--- config.mk ---
export PLATFORM = ihp-sg13g2
export DESIGN_NAME = imem_fetch_ctrl
export DESIGN_NICKNAME = d
export VERILOG_FILES = /design/src/rtl/imem_fetch_ctrl.sv
export SDC_FILE = /design/constraint.sdc
export NUM_CORES = 1
export LEC_CHECK = 0
export BUFFER_PORTS_ARGS = -buffer_cell sg13g2_buf_2
export CORE_MARGIN = 30
export CORE_UTILIZATION = 50
export DETAILED_ROUTE_END_ITERATION = 6
export HOLD_SLACK_MARGIN = 0.05
export PLACE_DENSITY = 0.81
export SYNTH_ARGS = -nofsm -noshare
export SYNTH_HDL_FRONTEND = slang
export SYNTH_SLANG_ARGS = --single-unit
--- constraint.sdc ---
create_clock -name clk -period 4 [get_ports clk]
set_input_delay 0.6 -clock clk [delete_from_list [all_inputs] [get_ports clk]]
set_output_delay 0.6 -clock clk [all_outputs]
set_load 0.005 [all_outputs]
--- src/rtl/imem_fetch_ctrl.sv ---
// Instruction fetch controller: walks a combinational instruction ROM and
// presents one registered instruction at a time on a valid/ready output.
module imem_fetch_ctrl #(
  parameter int unsigned ROM_DEPTH  = 32,
  parameter logic [31:0] HALT_WORD  = 32'h00000012,
  parameter logic [31:0] START_ADDR = 32'h00000000
) (
  input  logic        clk,
  input  logic        rstn,
  input  logic        start,
  output logic [31:0] imem_addr,
  input  logic [31:0] imem_rdata,
  input  logic        redirect_valid,
  input  logic [31:0] redirect_addr,
  output logic        ins_valid,
  input  logic        ins_ready,
  output logic [31:0] ins_data,
  output logic [31:0] ins_pc,
  output logic        halted,
  output logic        fault,
  output logic [15:0] fetch_cnt
);

  localparam logic [2:0] ST_IDLE  = 3'd0;
  localparam logic [2:0] ST_FETCH = 3'd1;
  localparam logic [2:0] ST_DRAIN = 3'd2;
  localparam logic [2:0] ST_HALT  = 3'd3;
  localparam logic [2:0] ST_ERR   = 3'd4;

  localparam logic [31:0] DEPTH = 32'(ROM_DEPTH);

  logic [2:0]  state_q, state_d;
  logic [31:0] pc_q, pc_d;
  logic        ins_valid_q, ins_valid_d;
  logic [31:0] ins_data_q, ins_data_d;
  logic [31:0] ins_pc_q, ins_pc_d;
  logic        halted_q, halted_d;
  logic        fault_q, fault_d;
  logic [15:0] fetch_cnt_q, fetch_cnt_d;

  logic handshake;
  logic out_free;

  assign handshake = ins_valid_q & ins_ready;
  assign out_free  = ~ins_valid_q | handshake;

  always_comb begin
    state_d     = state_q;
    pc_d        = pc_q;
    ins_valid_d = ins_valid_q;
    ins_data_d  = ins_data_q;
    ins_pc_d    = ins_pc_q;
    halted_d    = halted_q;
    fault_d     = fault_q;
    fetch_cnt_d = fetch_cnt_q;

    // Every accepted instruction counts, including one accepted while redirecting.
    if (handshake && (fetch_cnt_q != 16'hFFFF)) begin
      fetch_cnt_d = fetch_cnt_q + 16'd1;
    end

    case (state_q)
      ST_FETCH, ST_DRAIN: begin
        if (redirect_valid) begin
          pc_d        = redirect_addr;
          ins_valid_d = 1'b0;
          state_d     = ST_FETCH;
        end else if (state_q == ST_FETCH) begin
          if (out_free) begin
            if (pc_q < DEPTH) begin
              ins_data_d  = imem_rdata;
              ins_pc_d    = pc_q;
              ins_valid_d = 1'b1;
              // The halt word parks pc on itself so nothing beyond it is fetched.
              if (imem_rdata == HALT_WORD) begin
                state_d = ST_DRAIN;
              end else begin
                pc_d = pc_q + 32'd1;
              end
            end else begin
              ins_valid_d = 1'b0;
              fault_d     = 1'b1;
              state_d     = ST_ERR;
            end
          end
        end else if (handshake) begin
          ins_valid_d = 1'b0;
          halted_d    = 1'b1;
          state_d     = ST_HALT;
        end
      end
      default: begin
        // IDLE, HALT and ERR all restart identically on start.
        if (start) begin
          pc_d        = START_ADDR;
          fetch_cnt_d = 16'd0;
          halted_d    = 1'b0;
          fault_d     = 1'b0;
          ins_valid_d = 1'b0;
          state_d     = ST_FETCH;
        end
      end
    endcase
  end

  always_ff @(posedge clk or negedge rstn) begin
    if (!rstn) begin
      state_q     <= ST_IDLE;
      pc_q        <= START_ADDR;
      ins_valid_q <= 1'b0;
      ins_data_q  <= 32'd0;
      ins_pc_q    <= 32'd0;
      halted_q    <= 1'b0;
      fault_q     <= 1'b0;
      fetch_cnt_q <= 16'd0;
    end else begin
      state_q     <= state_d;
      pc_q        <= pc_d;
      ins_valid_q <= ins_valid_d;
      ins_data_q  <= ins_data_d;
      ins_pc_q    <= ins_pc_d;
      halted_q    <= halted_d;
      fault_q     <= fault_d;
      fetch_cnt_q <= fetch_cnt_d;
    end
  end

  assign imem_addr = pc_q;
  assign ins_valid = ins_valid_q;
  assign ins_data  = ins_data_q;
  assign ins_pc    = ins_pc_q;
  assign halted    = halted_q;
  assign fault     = fault_q;
  assign fetch_cnt = fetch_cnt_q;

endmodule

Word-level counts from Yosys, hierarchy flattened --
Index checks and enable logic that the tools add are counted. W data, S select, Z words.
Storage, ports and cells: input bits 69, logic and storage cells 75, flip-flop bits (word level) 118
Operators by class: bitwise logic cells 4, add/sub/neg operators 2, equality and inequality tests 17, muxes and demuxes 34, $lt $le $gt $ge 1, reductions and logical operators 9
Operators by type and width (number):
- $mux W32 | 7
- $mux W16 | 3
- $add A32 B1 Y32 const B | 1
- $eq A32 B5 Y1 const B | 1
- $lt A32 B6 Y1 const B | 1
- $mux W3 | 8
- $add A16 B1 Y16 const B | 1
- $mux W1 | 16
- $ne A16 B16 Y1 const B | 1
- $reduce_and A5 Y1 | 3
- $ne A2 B2 Y1 const B | 6
- $ne A3 B3 Y1 const B | 4
- $ne A4 B4 Y1 const B | 2
- $reduce_and A4 Y1 | 2
- $ne A5 B5 Y1 const B | 1
- $eq A3 B1 Y1 const B | 1
- $eq A3 B2 Y1 const B | 1
- $reduce_and A3 Y1 | 1
- $not A1 Y1 | 2
- $reduce_bool A2 Y1 | 1
- $reduce_or A2 Y1 | 1
- $and A1 B1 Y1 | 1
- $logic_and A1 B1 Y1 | 1
- $or A1 B1 Y1 | 1

Logic depth before layout (Yosys ltp) --
Gate-level depths: netlist of the first run.
word-level depth 7, depth in mapped cells 7, mapped depth without buffers 6

Least setup slack after synthesis of the first run --
Ideal clock, no wire load.
path type input-to-reg, start in imem_rdata[8], end reg state_q[1], buffers on the path 0, stages 6, data required time 3878 ps, slack 2393 ps, data arrival time 1485 ps, setup time 122 ps, cells stage by stage nor4_1 -> nand4_1 -> nor4_2 -> nor2_1 -> a21oi_1 -> mux2_1
Between the ends: word-level cells in the longest chain between the ends 3
Ends and longest elaborated chain:
- from (decl) | RTL line 12 | input logic [31:0] imem_rdata,
- $eq A32 B5 Y1 | RTL line 75 | if (imem_rdata == HALT_WORD) begin
- $ne A5 B5 Y1 (no line)
- $reduce_and A4 Y1 (no line)
- to (signal assigned) | RTL line 117 | state_q <= state_d;
- to (decl) | RTL line 32 | logic [2:0] state_q, state_d;
No other way between the ends. A chain may end at the register's enable or synchronous reset.

Final worst setup path of the first run --
start reg pc_q[25] (netlist: imem_addr[25]), end reg ins_pc_q[7] (netlist: ins_pc[7])
Between the ends: word-level cells in the longest chain between the ends 2
Ends and longest elaborated chain:
- from (decl) | RTL line 33 | logic [31:0] pc_q, pc_d;
- from (signal assigned) | RTL line 118 | pc_q <= pc_d;
- $lt A32 B6 Y1 | RTL line 70 | if (pc_q < DEPTH) begin
- $reduce_and A5 Y1 (no line)
- to (signal assigned) | RTL line 121 | ins_pc_q <= ins_pc_d;
- to (decl) | RTL line 36 | logic [31:0] ins_pc_q, ins_pc_d;
No other way between the ends.

==> results of run 1 <==
-- kinds of logic (layout without fill, tap and decap cells) --
family / after synthesis / count (layout) / synth area share (%)
simple gates: 148 / 148 / 15.4
mux: 38 / 38 / 7.64
compound gates: 59 / 59 / 6.66
buf+inv: 56 / 320 / 4.48
flops: 118 / 118 / 64.0
xor+xnor: 11 / 11 / 1.77
-- metrics by stage --
stage                     hold WS, ps  utilization [%]
after floorplan                   263                -
after global placement            265             60.8
after detailed placement          265             60.8
after CTS                         275             66.0
after global routing              279             66.0
final                             272             66.0
-- cells in the final DEF, fill, tap and decap left out, types with 21 or more instances in the layout --
cell        n
a22oi_1    31
nor2_1     26
buf_1      38
nand2_1    21
inv_1      50
dfrbpq_1  118
buf_2     183
nor2b_1    29
buf_4      33
mux2_1     38
-- state kept, by name, summed over array words and instances, names as in the netlist --
name	count
state_q	3
ins_pc	32
fetch_cnt	16
halted	1
ins_valid	1
imem_addr	32
ins_data	32
fault	1
-- worst max-delay path, stage by stage (launching register included) --
cell and delay, ps:
dfrbpq_1 200, nor4_1 210, nand4_1 240, or4_1 320, nor2_2 210, buf_1 240, buf_1 200, buf_1 180
buf_1 170, nor2b_1 50
-- power by group through the flow --
stage,logic (W),clock network (W),registers [W]
after CTS,0.000665,0.000966,0.00203
final,0.000659,0.000960,0.00203
after floorplan,0.000318,0,0.00203
after global placement,0.000642,0,0.00203
after global routing,0.000729,0.00102,0.00205
after detailed placement,0.000661,0,0.00205
-- area by class of cell --
| type | instances | area, um2 | share of cell area (%) |
|---|---|---|---|
| Timing Repair Buffer | 221 | 1940 | 16.6 |
| Clock inverter | 10 | 54.4 | 0.466 |
| Multi-Input combinational cell | 256 | 2840 | 24.3 |
| Inverter | 40 | 218 | 1.86 |
| Sequential cell | 118 | 5780 | 49.5 |
| Clock buffer | 49 | 856 | 7.33 |
-- metal layers --
layer   GRT usage (%)  wire length [um]
Metal3           11.6              9290
Metal4          0.360               839
Metal5              0                 0
Metal2           20.4             12400
-- final timing paths --
| path | startpoint | endpoint | slack [ps] |
|---|---|---|---|
| min | ins_pc[20]$_DFFE_PN0P_ | ins_pc[20]$_DFFE_PN0P_ | 270 |
| max in group asynchronous | rstn | imem_addr[3]$_DFFE_PN0P_ | 2590 |
| max | imem_addr[25]$_DFFE_PN0P_ | ins_pc[7]$_DFFE_PN0P_ | 1850 |
| min reg2reg | ins_pc[20]$_DFFE_PN0P_ | ins_pc[20]$_DFFE_PN0P_ | 270 |
| min in group asynchronous | rstn | ins_data[21]$_DFFE_PN0P_ | 420 |
| max reg2reg | imem_addr[25]$_DFFE_PN0P_ | ins_pc[7]$_DFFE_PN0P_ | 1850 |
==> impl_metrics.json, run 1 <==
{
  "violations": "fanout limit",
  "grt_max_degree": 17,
  "yosys.area.top_type": "dfrbpq_1",
  "drc": 0,
  "drt_pass1_iterations": 4,
  "worstMarginPinSlew_ps": 381,
  "switching_share_pct": 23.2,
  "internal_power_w": 0.00280,
  "synth.top_cells.by_count": "dfrbpq_1, inv_1, mux2_1",
  "postRouteAntennaNets": 0,
  "rows": 35,
  "nets": 755,
  "maxSlewViolCount": 0,
  "core_mm2": 0.0177,
  "synth_cell_types": 29,
  "drive_gt1_share_pct": 34.1,
  "setup_tns_ps": 0,
  "power_switching_w": 0.000849,
  "grt-ovfl-total": 0,
  "reg2regPathDepth": 9,
  "num-fill-cells": 844,
  "hold_depth": 1,
  "htreeDepth": 5,
  "die_h_um": 194,
  "cts_setup_buffers": 0,
  "wl_per_cell_um": 32.5,
  "post-place-ws_ps": 1790,
  "ioPinCount": 184,
  "yosysSeqAreaShare_pct": 64.0,
  "dp.cells": 635,
  "syn_area_mm2": 0.00903,
  "synth.most_common_cell": "dfrbpq_1",
  "setup_slack_ps": 1850,
  "antenna_found_initial": 0,
  "setup_viol": 0,
  "grt_usage_pct": 7.82,
  "critPathKind": "reg2reg",
  "status": "complete, but fails checks",
  "post-route-period-util_pct": 53.7,
  "synth.avg_cell_area_um2": 21.0,
  "synth.area.top_cells": "dfrbpq_1, mux2_1, a22oi_1",
  "arrival_ps": 2450,
  "grt_pass1_wl_um": 32300,
  "cts_root_buf": "buf_4",
  "gp_congestion": 0.574,
  "synthCells": 430,
  "numCtsBuffers": 49,
  "synth_ff_type": "dfrbpq_1",
  "clock_latency_ps": 420,
  "fin_cells": 694,
  "rsz0062_at_grt": "false",
  "combPwrFrac_pct": 18.0,
  "p_total_w": 0.00365,
  "syn_nets": 499,
  "dr_total_vias": 4108,
  "hp-class": "reg2reg",
  "dpl.hpwl_um": 18300,
  "ir_drop_mv": 3.11,
  "cts.hold.buffers_added": 0,
  "slew_headroom_pct": 84.8,
  "via_per_inst": 5.92,
  "initial_utilization_pct": 51.0,
  "ys_warn_count": 1,
  "fp.dieW_um": 194,
  "first_global_vias": 4357,
  "drv_cap": 0,
  "cts_tree": "built",
  "synth_top_area_share_pct": 64.0,
  "syn_to_final_growth_pct": 29.5,
  "die_area_mm2": 0.0378,
  "antenna_cells": 0,
  "p_per_area_mw_per_mm2": 312,
  "seq_power_share_pct": 55.7,
  "ys_ff_latch": 118,
  "place_area_mm2": 0.0108,
  "port_buffers": 183,
  "cp.required_ps": 4300,
  "cp_max_fo": 8,
  "nWellTaps": 0,
  "clock.fmax_ghz": 0.466,
  "numClockSinks": 118,
  "end_kind": "register",
  "drv_fanout": 1,
  "wl_um": 22600,
  "ctsResizeCount": 0,
  "stdcell_area_mm2": 0.0117,
  "start_kind": "register",
  "hold_violations": 0,
  "cts.reportedPaths.clkPinSlew_ps": 30,
  "power_leakage_nw": 457,
  "skew_ps": 7.78,
  "min_period_ps": 2150,
  "drtIter0Drc": 237,
  "clock_power_share_pct": 26.3,
  "clockBufferDepth": 3
}
Power figures use the tool's default switching activity.
==> run 2: changes to the inputs <==
==> constraint.sdc (replaced) <==
create_clock -name clk -period 2.1 [get_ports clk]
set_input_delay 0.315 -clock clk [delete_from_list [all_inputs] [get_ports clk]]
set_output_delay 0.315 -clock clk [all_outputs]
set_load 0.005 [all_outputs]
==> run 2 against run 1 <==
Compared with the run above:
- non-clock buffer count is 6 higher
- die area stayed put
- final area is 0.51% higher
- largest power group unchanged
- clock power is 91% higher
- critical path type unchanged
- the run still ends with fanout limit unresolved
- sequential power is 91% higher
- fmax is 19% higher
- routed wire length is 0.92% higher
- total power is 91% higher
- highest routed layer unchanged
- critical path depth is 1 lower
- clock skew is 3.2 ps higher
- count of clock-buffer cells in the layout stayed put
==> impl_metrics.json, run 2 (synthesis gave the netlist of run 1 again) <==
{
  "hp-class": "in2reg",
  "grt-ovfl-total": 0,
  "arrival_ps": 2100,
  "cp.required_ps": 2390,
  "die_h_um": 194,
  "cp_max_fo": 8,
  "drt_pass1_iterations": 4,
  "multi_input_area_mm2": 0.00284,
  "slowest_delay_ps": 320,
  "nWellTaps": 0,
  "critPathKind": "reg2reg",
  "gp_congestion": 0.565,
  "rr_endpoint": "ins_pc[6]$_DFFE_PN0P_",
  "core_mm2": 0.0177,
  "regToRegSetupSlack_ps": 290,
  "slew_headroom_pct": 84.6,
  "post-route-period-util_pct": 86.1,
  "mostFrequentLayoutCells": "buf_2, dfrbpq_1, inv_1, buf_1, mux2_1",
  "maxSlewViolCount": 0,
  "antenna_found_initial": 0,
  "hold_end": "state_q[2]$_DFFE_PN0P_",
  "wl_um": 22800,
  "postRouteAntennaNets": 0,
  "p_total_w": 0.00696,
  "cts_root_buf": "buf_4",
  "die_area_mm2": 0.0378,
  "wl_per_cell_um": 32.5,
  "start_kind": "register",
  "reg2regPathDepth": 8,
  "place_area_mm2": 0.0108,
  "rsz0062_at_grt": "false",
  "drv_cap": 0,
  "dr_total_vias": 4174,
  "seq_area_mm2": 0.00578,
  "via_per_inst": 5.96,
  "antenna_cells": 0,
  "min_period_ps": 1810,
  "drv_fanout": 1,
  "setup_viol": 0,
  "clock.fmax_ghz": 0.553,
  "nets": 761,
  "stdcell_area_mm2": 0.0117,
  "ioPinCount": 184,
  "htreeDepth": 5,
  "num-fill-cells": 842,
  "p_per_area_mw_per_mm2": 593,
  "port_buffers": 183,
  "numCtsBuffers": 49,
  "syn_to_final_growth_pct": 30.1,
  "hold_path.startpoint": "start",
  "status": "complete, but fails checks",
  "grt_usage_pct": 7.92,
  "grt_max_degree": 17,
  "fp.dieW_um": 194,
  "rr_startpoint": "imem_addr[6]$_DFFE_PN0P_",
  "first_global_vias": 4395,
  "ctsResizeCount": 0,
  "hold_violations": 0,
  "power_leakage_nw": 455,
  "critPathTopFamily": "simple AND/OR/NAND/NOR gates",
  "initial_utilization_pct": 51.0,
  "wl_metal3_um": 9600,
  "crit_buf_inv": 3,
  "drc": 0,
  "cts.reportedPaths.clkPinSlew_ps": 40,
  "drtIter0Drc": 252,
  "metal2_length_um": 12700,
  "cts_tree": "built",
  "drive_gt1_share_pct": 34.4,
  "skew_ps": 11.0,
  "setup_tns_ps": 0,
  "clock_latency_ps": 420,
  "grt_pass1_wl_um": 32900,
  "numClockSinks": 118,
  "dpl.hpwl_um": 18500,
  "ir_drop_mv": 10.9,
  "path_cells": "nor4_2 -> nand4_1 -> or4_1 -> nor2_2 -> buf_1 -> buf_1 -> buf_1 -> nor2b_1",
  "worstMarginPinSlew_ps": 385,
  "layout_commonest_cell": "buf_2",
  "wl_metal4_um": 462,
  "clockBufferDepth": 3,
  "cp_slowest_cell": "or4_1",
  "crit_top_cell": "buf_1",
  "rows": 35,
  "end_kind": "register",
  "violations": "fanout limit",
  "hold_depth": 2
}
[run 2: cell types whose count changed in the layout (fill, tap and decap cells not counted)]
cell,before,now
buf_2,183,187
buf_1,38,39
dlygate4sd3_1,0,1
[run 2: worst max path at each step]
stage                             startpoint  cells past startpoint  slack (ps)                      to
floorplan           imem_addr[6]$_DFFE_PN0P_                      7         780   ins_pc[0]$_DFFE_PN0P_
global route        imem_addr[5]$_DFFE_PN0P_                      8         130   ins_pc[6]$_DFFE_PN0P_
detailed placement  imem_addr[6]$_DFFE_PN0P_                      8         280   ins_pc[6]$_DFFE_PN0P_
CTS                 imem_addr[6]$_DFFE_PN0P_                      8         280   ins_pc[6]$_DFFE_PN0P_
finish              imem_addr[6]$_DFFE_PN0P_                      8         290   ins_pc[6]$_DFFE_PN0P_
global placement    imem_addr[6]$_DFFE_PN0P_                      8         370  ins_pc[13]$_DFFE_PN0P_
[run 2: cell type report]
class | instances | share of cell area (%)
sequential | 118 | 49.2
multi-input combinational | 256 | 24.2
timing repair buffer | 227 | 17.0
clock buffer | 49 | 7.29
inverter | 40 | 1.85
clock inverter | 10 | 0.463
[run 2: metal layers]
layer	part of all wire, %	up-vias	track usage, %
Metal1	-	2126	-
Metal2	56	1975	20.5
Metal3	42	73	11.9
Metal4	2.0	0	0.252
Metal5	0	-	0
[run 2: worst register-to-register path, delay by kind of cell (launching register included)]
family                 cells  stage delay (ps)
buffers and inverters      3              520
AND/OR/NAND/NOR            5              950
flip-flops                 1              220
[run 2: what timing repair did]
action,4_1_cts,5_1_grt
setup buffers,0,0
endpoints found under the hold margin,0,1
hold buffers,0,1
endpoints found under the setup margin,0,0
[run 2: report_power, final]
part	total, W	switching (W)	internal, W
logic	0.00126	0.000705	0.000559
registers	0.00387	0.000226	0.00364
clock network	0.00183	0.000687	0.00114
[run 2: metrics by stage]
stage | util, % | setup slack [ps] | std cells | hold slack [ps]
CTS | 66.2 | 275 | 699 | 67.7
detailed placement | 61.1 | 281 | 640 | 267
finish | 66.3 | 292 | 700 | 81.4
global route | 66.3 | 133 | 700 | 61.5
floorplan | - | 777 | 430 | 263
global placement | 61.1 | 365 | 640 | 265
==> run 3: changes to the inputs <==
==> constraint.sdc (replaced) <==
create_clock -name clk -period 1.8 [get_ports clk]
set_input_delay 0.27 -clock clk [delete_from_list [all_inputs] [get_ports clk]]
set_output_delay 0.27 -clock clk [all_outputs]
set_load 0.005 [all_outputs]
==> run 3 against run 2 <==
Compared with the run above:
- the run still ends with fanout limit unresolved
- die area stayed put
- combinational power is 24% higher
- sequential power is 17% higher
- final cell count is 8.4% higher
- global-route usage is 0.85 points higher
- critical endpoint is now ins_data[29]$_DFFE_PN0P_
==> impl_metrics.json, run 3 (synthesis gave the netlist of run 1 again) <==
{
  "cts.reportedPaths.clkPinSlew_ps": 40,
  "stdcell_area_mm2": 0.0128,
  "cp_max_fo": 8,
  "initial_utilization_pct": 51.0,
  "start_kind": "register",
  "drive_gt1_share_pct": 32.7,
  "hold_violations": 0,
  "syn_to_final_growth_pct": 41.3,
  "wl_um": 25400,
  "cp.required_ps": 2090,
  "die_h_um": 194,
  "grt_max_degree": 17,
  "nets": 820,
  "layout_commonest_cell": "buf_2",
  "rsz0062_at_grt": "false",
  "mostFrequentLayoutCells": "buf_2, dfrbpq_1, dlygate4sd3_1, inv_1, mux2_1",
  "clock.fmax_ghz": 0.598,
  "setup_viol": 0,
  "slew_headroom_pct": 85.3,
  "cts.hold.buffers_added": 51,
  "dr_total_vias": 4549,
  "numClockSinks": 118,
  "ctsResizeCount": 0,
  "htreeDepth": 5,
  "grt-ovfl-total": 0,
  "antenna_found_initial": 0,
  "die_area_mm2": 0.0378,
  "gp_congestion": 0.565,
  "power_leakage_nw": 420,
  "ioPinCount": 184,
  "drc": 0,
  "core_mm2": 0.0177,
  "nWellTaps": 0,
  "antenna_cells": 0,
  "postRouteAntennaNets": 0,
  "violations": "fanout limit",
  "cts_root_buf": "buf_4",
  "drv_fanout": 1,
  "p_total_w": 0.00823,
  "skew_ps": 11.9,
  "p_per_area_mw_per_mm2": 645,
  "first_global_vias": 4636,
  "cts_tree": "built",
  "drtIter0Drc": 283,
  "finish.utilization_pct": 72.0,
  "post-route-period-util_pct": 92.9,
  "ir_drop_mv": 12.8,
  "port_buffers": 183,
  "worstMarginPinSlew_ps": 369,
  "via_per_inst": 5.99,
  "numCtsBuffers": 49,
  "clockBufferDepth": 3,
  "arrival_ps": 1970,
  "grt_pass1_wl_um": 35800,
  "clock_latency_ps": 420,
  "hp-class": "in2reg",
  "grt_usage_pct": 8.77,
  "fp.dieW_um": 194,
  "dpl.hpwl_um": 18700,
  "drv_cap": 0,
  "hold-worst-slack_ps": 63.1,
  "critPathKind": "reg2reg",
  "num-fill-cells": 742,
  "cts_setup_buffers": 0,
  "status": "complete, but fails checks",
  "drt_pass1_iterations": 4,
  "end_kind": "register",
  "wl_per_cell_um": 33.4,
  "rows": 35,
  "min_period_ps": 1670,
  "maxSlewViolCount": 0,
  "setup_tns_ps": 0,
  "place_area_mm2": 0.0109
}
==> run 3: final timing paths <==
| kind | startpoint | end | slack, ps | depth (start not counted) |
|---|---|---|---|---|
| max reg2reg | imem_addr[6]$_DFFE_PN0P_ | ins_data[29]$_DFFE_PN0P_ | 130 | 6 |
| min | redirect_addr[30] | imem_addr[30]$_DFFE_PN0P_ | 60 | 3 |
| max | imem_addr[6]$_DFFE_PN0P_ | ins_data[29]$_DFFE_PN0P_ | 130 | 6 |
| max in group asynchronous | rstn | ins_pc[25]$_DFFE_PN0P_ | 1090 | 4 |
| min in group asynchronous | rstn | ins_data[6]$_DFFE_PN0P_ | 200 | 2 |
| min reg2reg | ins_pc[7]$_DFFE_PN0P_ | ins_pc[7]$_DFFE_PN0P_ | 270 | 1 |
==> run 3: cell type report <==
cell class	instances	area [um2]	area share [%]
Sequential cell	118	5780	45.3
Clock inverter	10	54.4	0.427
Inverter	40	218	1.71
Clock buffer	49	856	6.71
Multi-Input combinational cell	256	2840	22.3
Timing Repair Buffer	286	3010	23.6
==> run 3: metal layers <==
| metal | up-vias | wire length [um] | global-route usage, % |
|---|---|---|---|
| Metal5 | - | 0 | 0 |
| Metal4 | 0 | 1490 | 0.901 |
| Metal3 | 168 | 9630 | 11.9 |
| Metal2 | 2138 | 14200 | 23.8 |
| Metal1 | 2243 | - | - |
==> run 3: power breakdown <==
part	internal, W	total, W	switching (W)
sequential	0.00425	0.00453	0.000279
combinational	0.000719	0.00156	0.000842
clock	0.00133	0.00214	0.000804
total	0.00630	0.00823	0.00193
==> run 3: through the flow <==
step | cells | setup WS, ps
floorplan | 430 | 477
global placement | 642 | 204
detailed placement | 642 | 162
CTS | 752 | 147
global route | 759 | 40.2
finish | 759 | 128
==> run 3: critical path, cell delays in order (launching register included) <==
cell and delay (ps):
dfrbpq_1 220, nor4_2 160, nand4_1 200, or4_1 320
nor2_2 160, buf_1 250, mux2_1 220
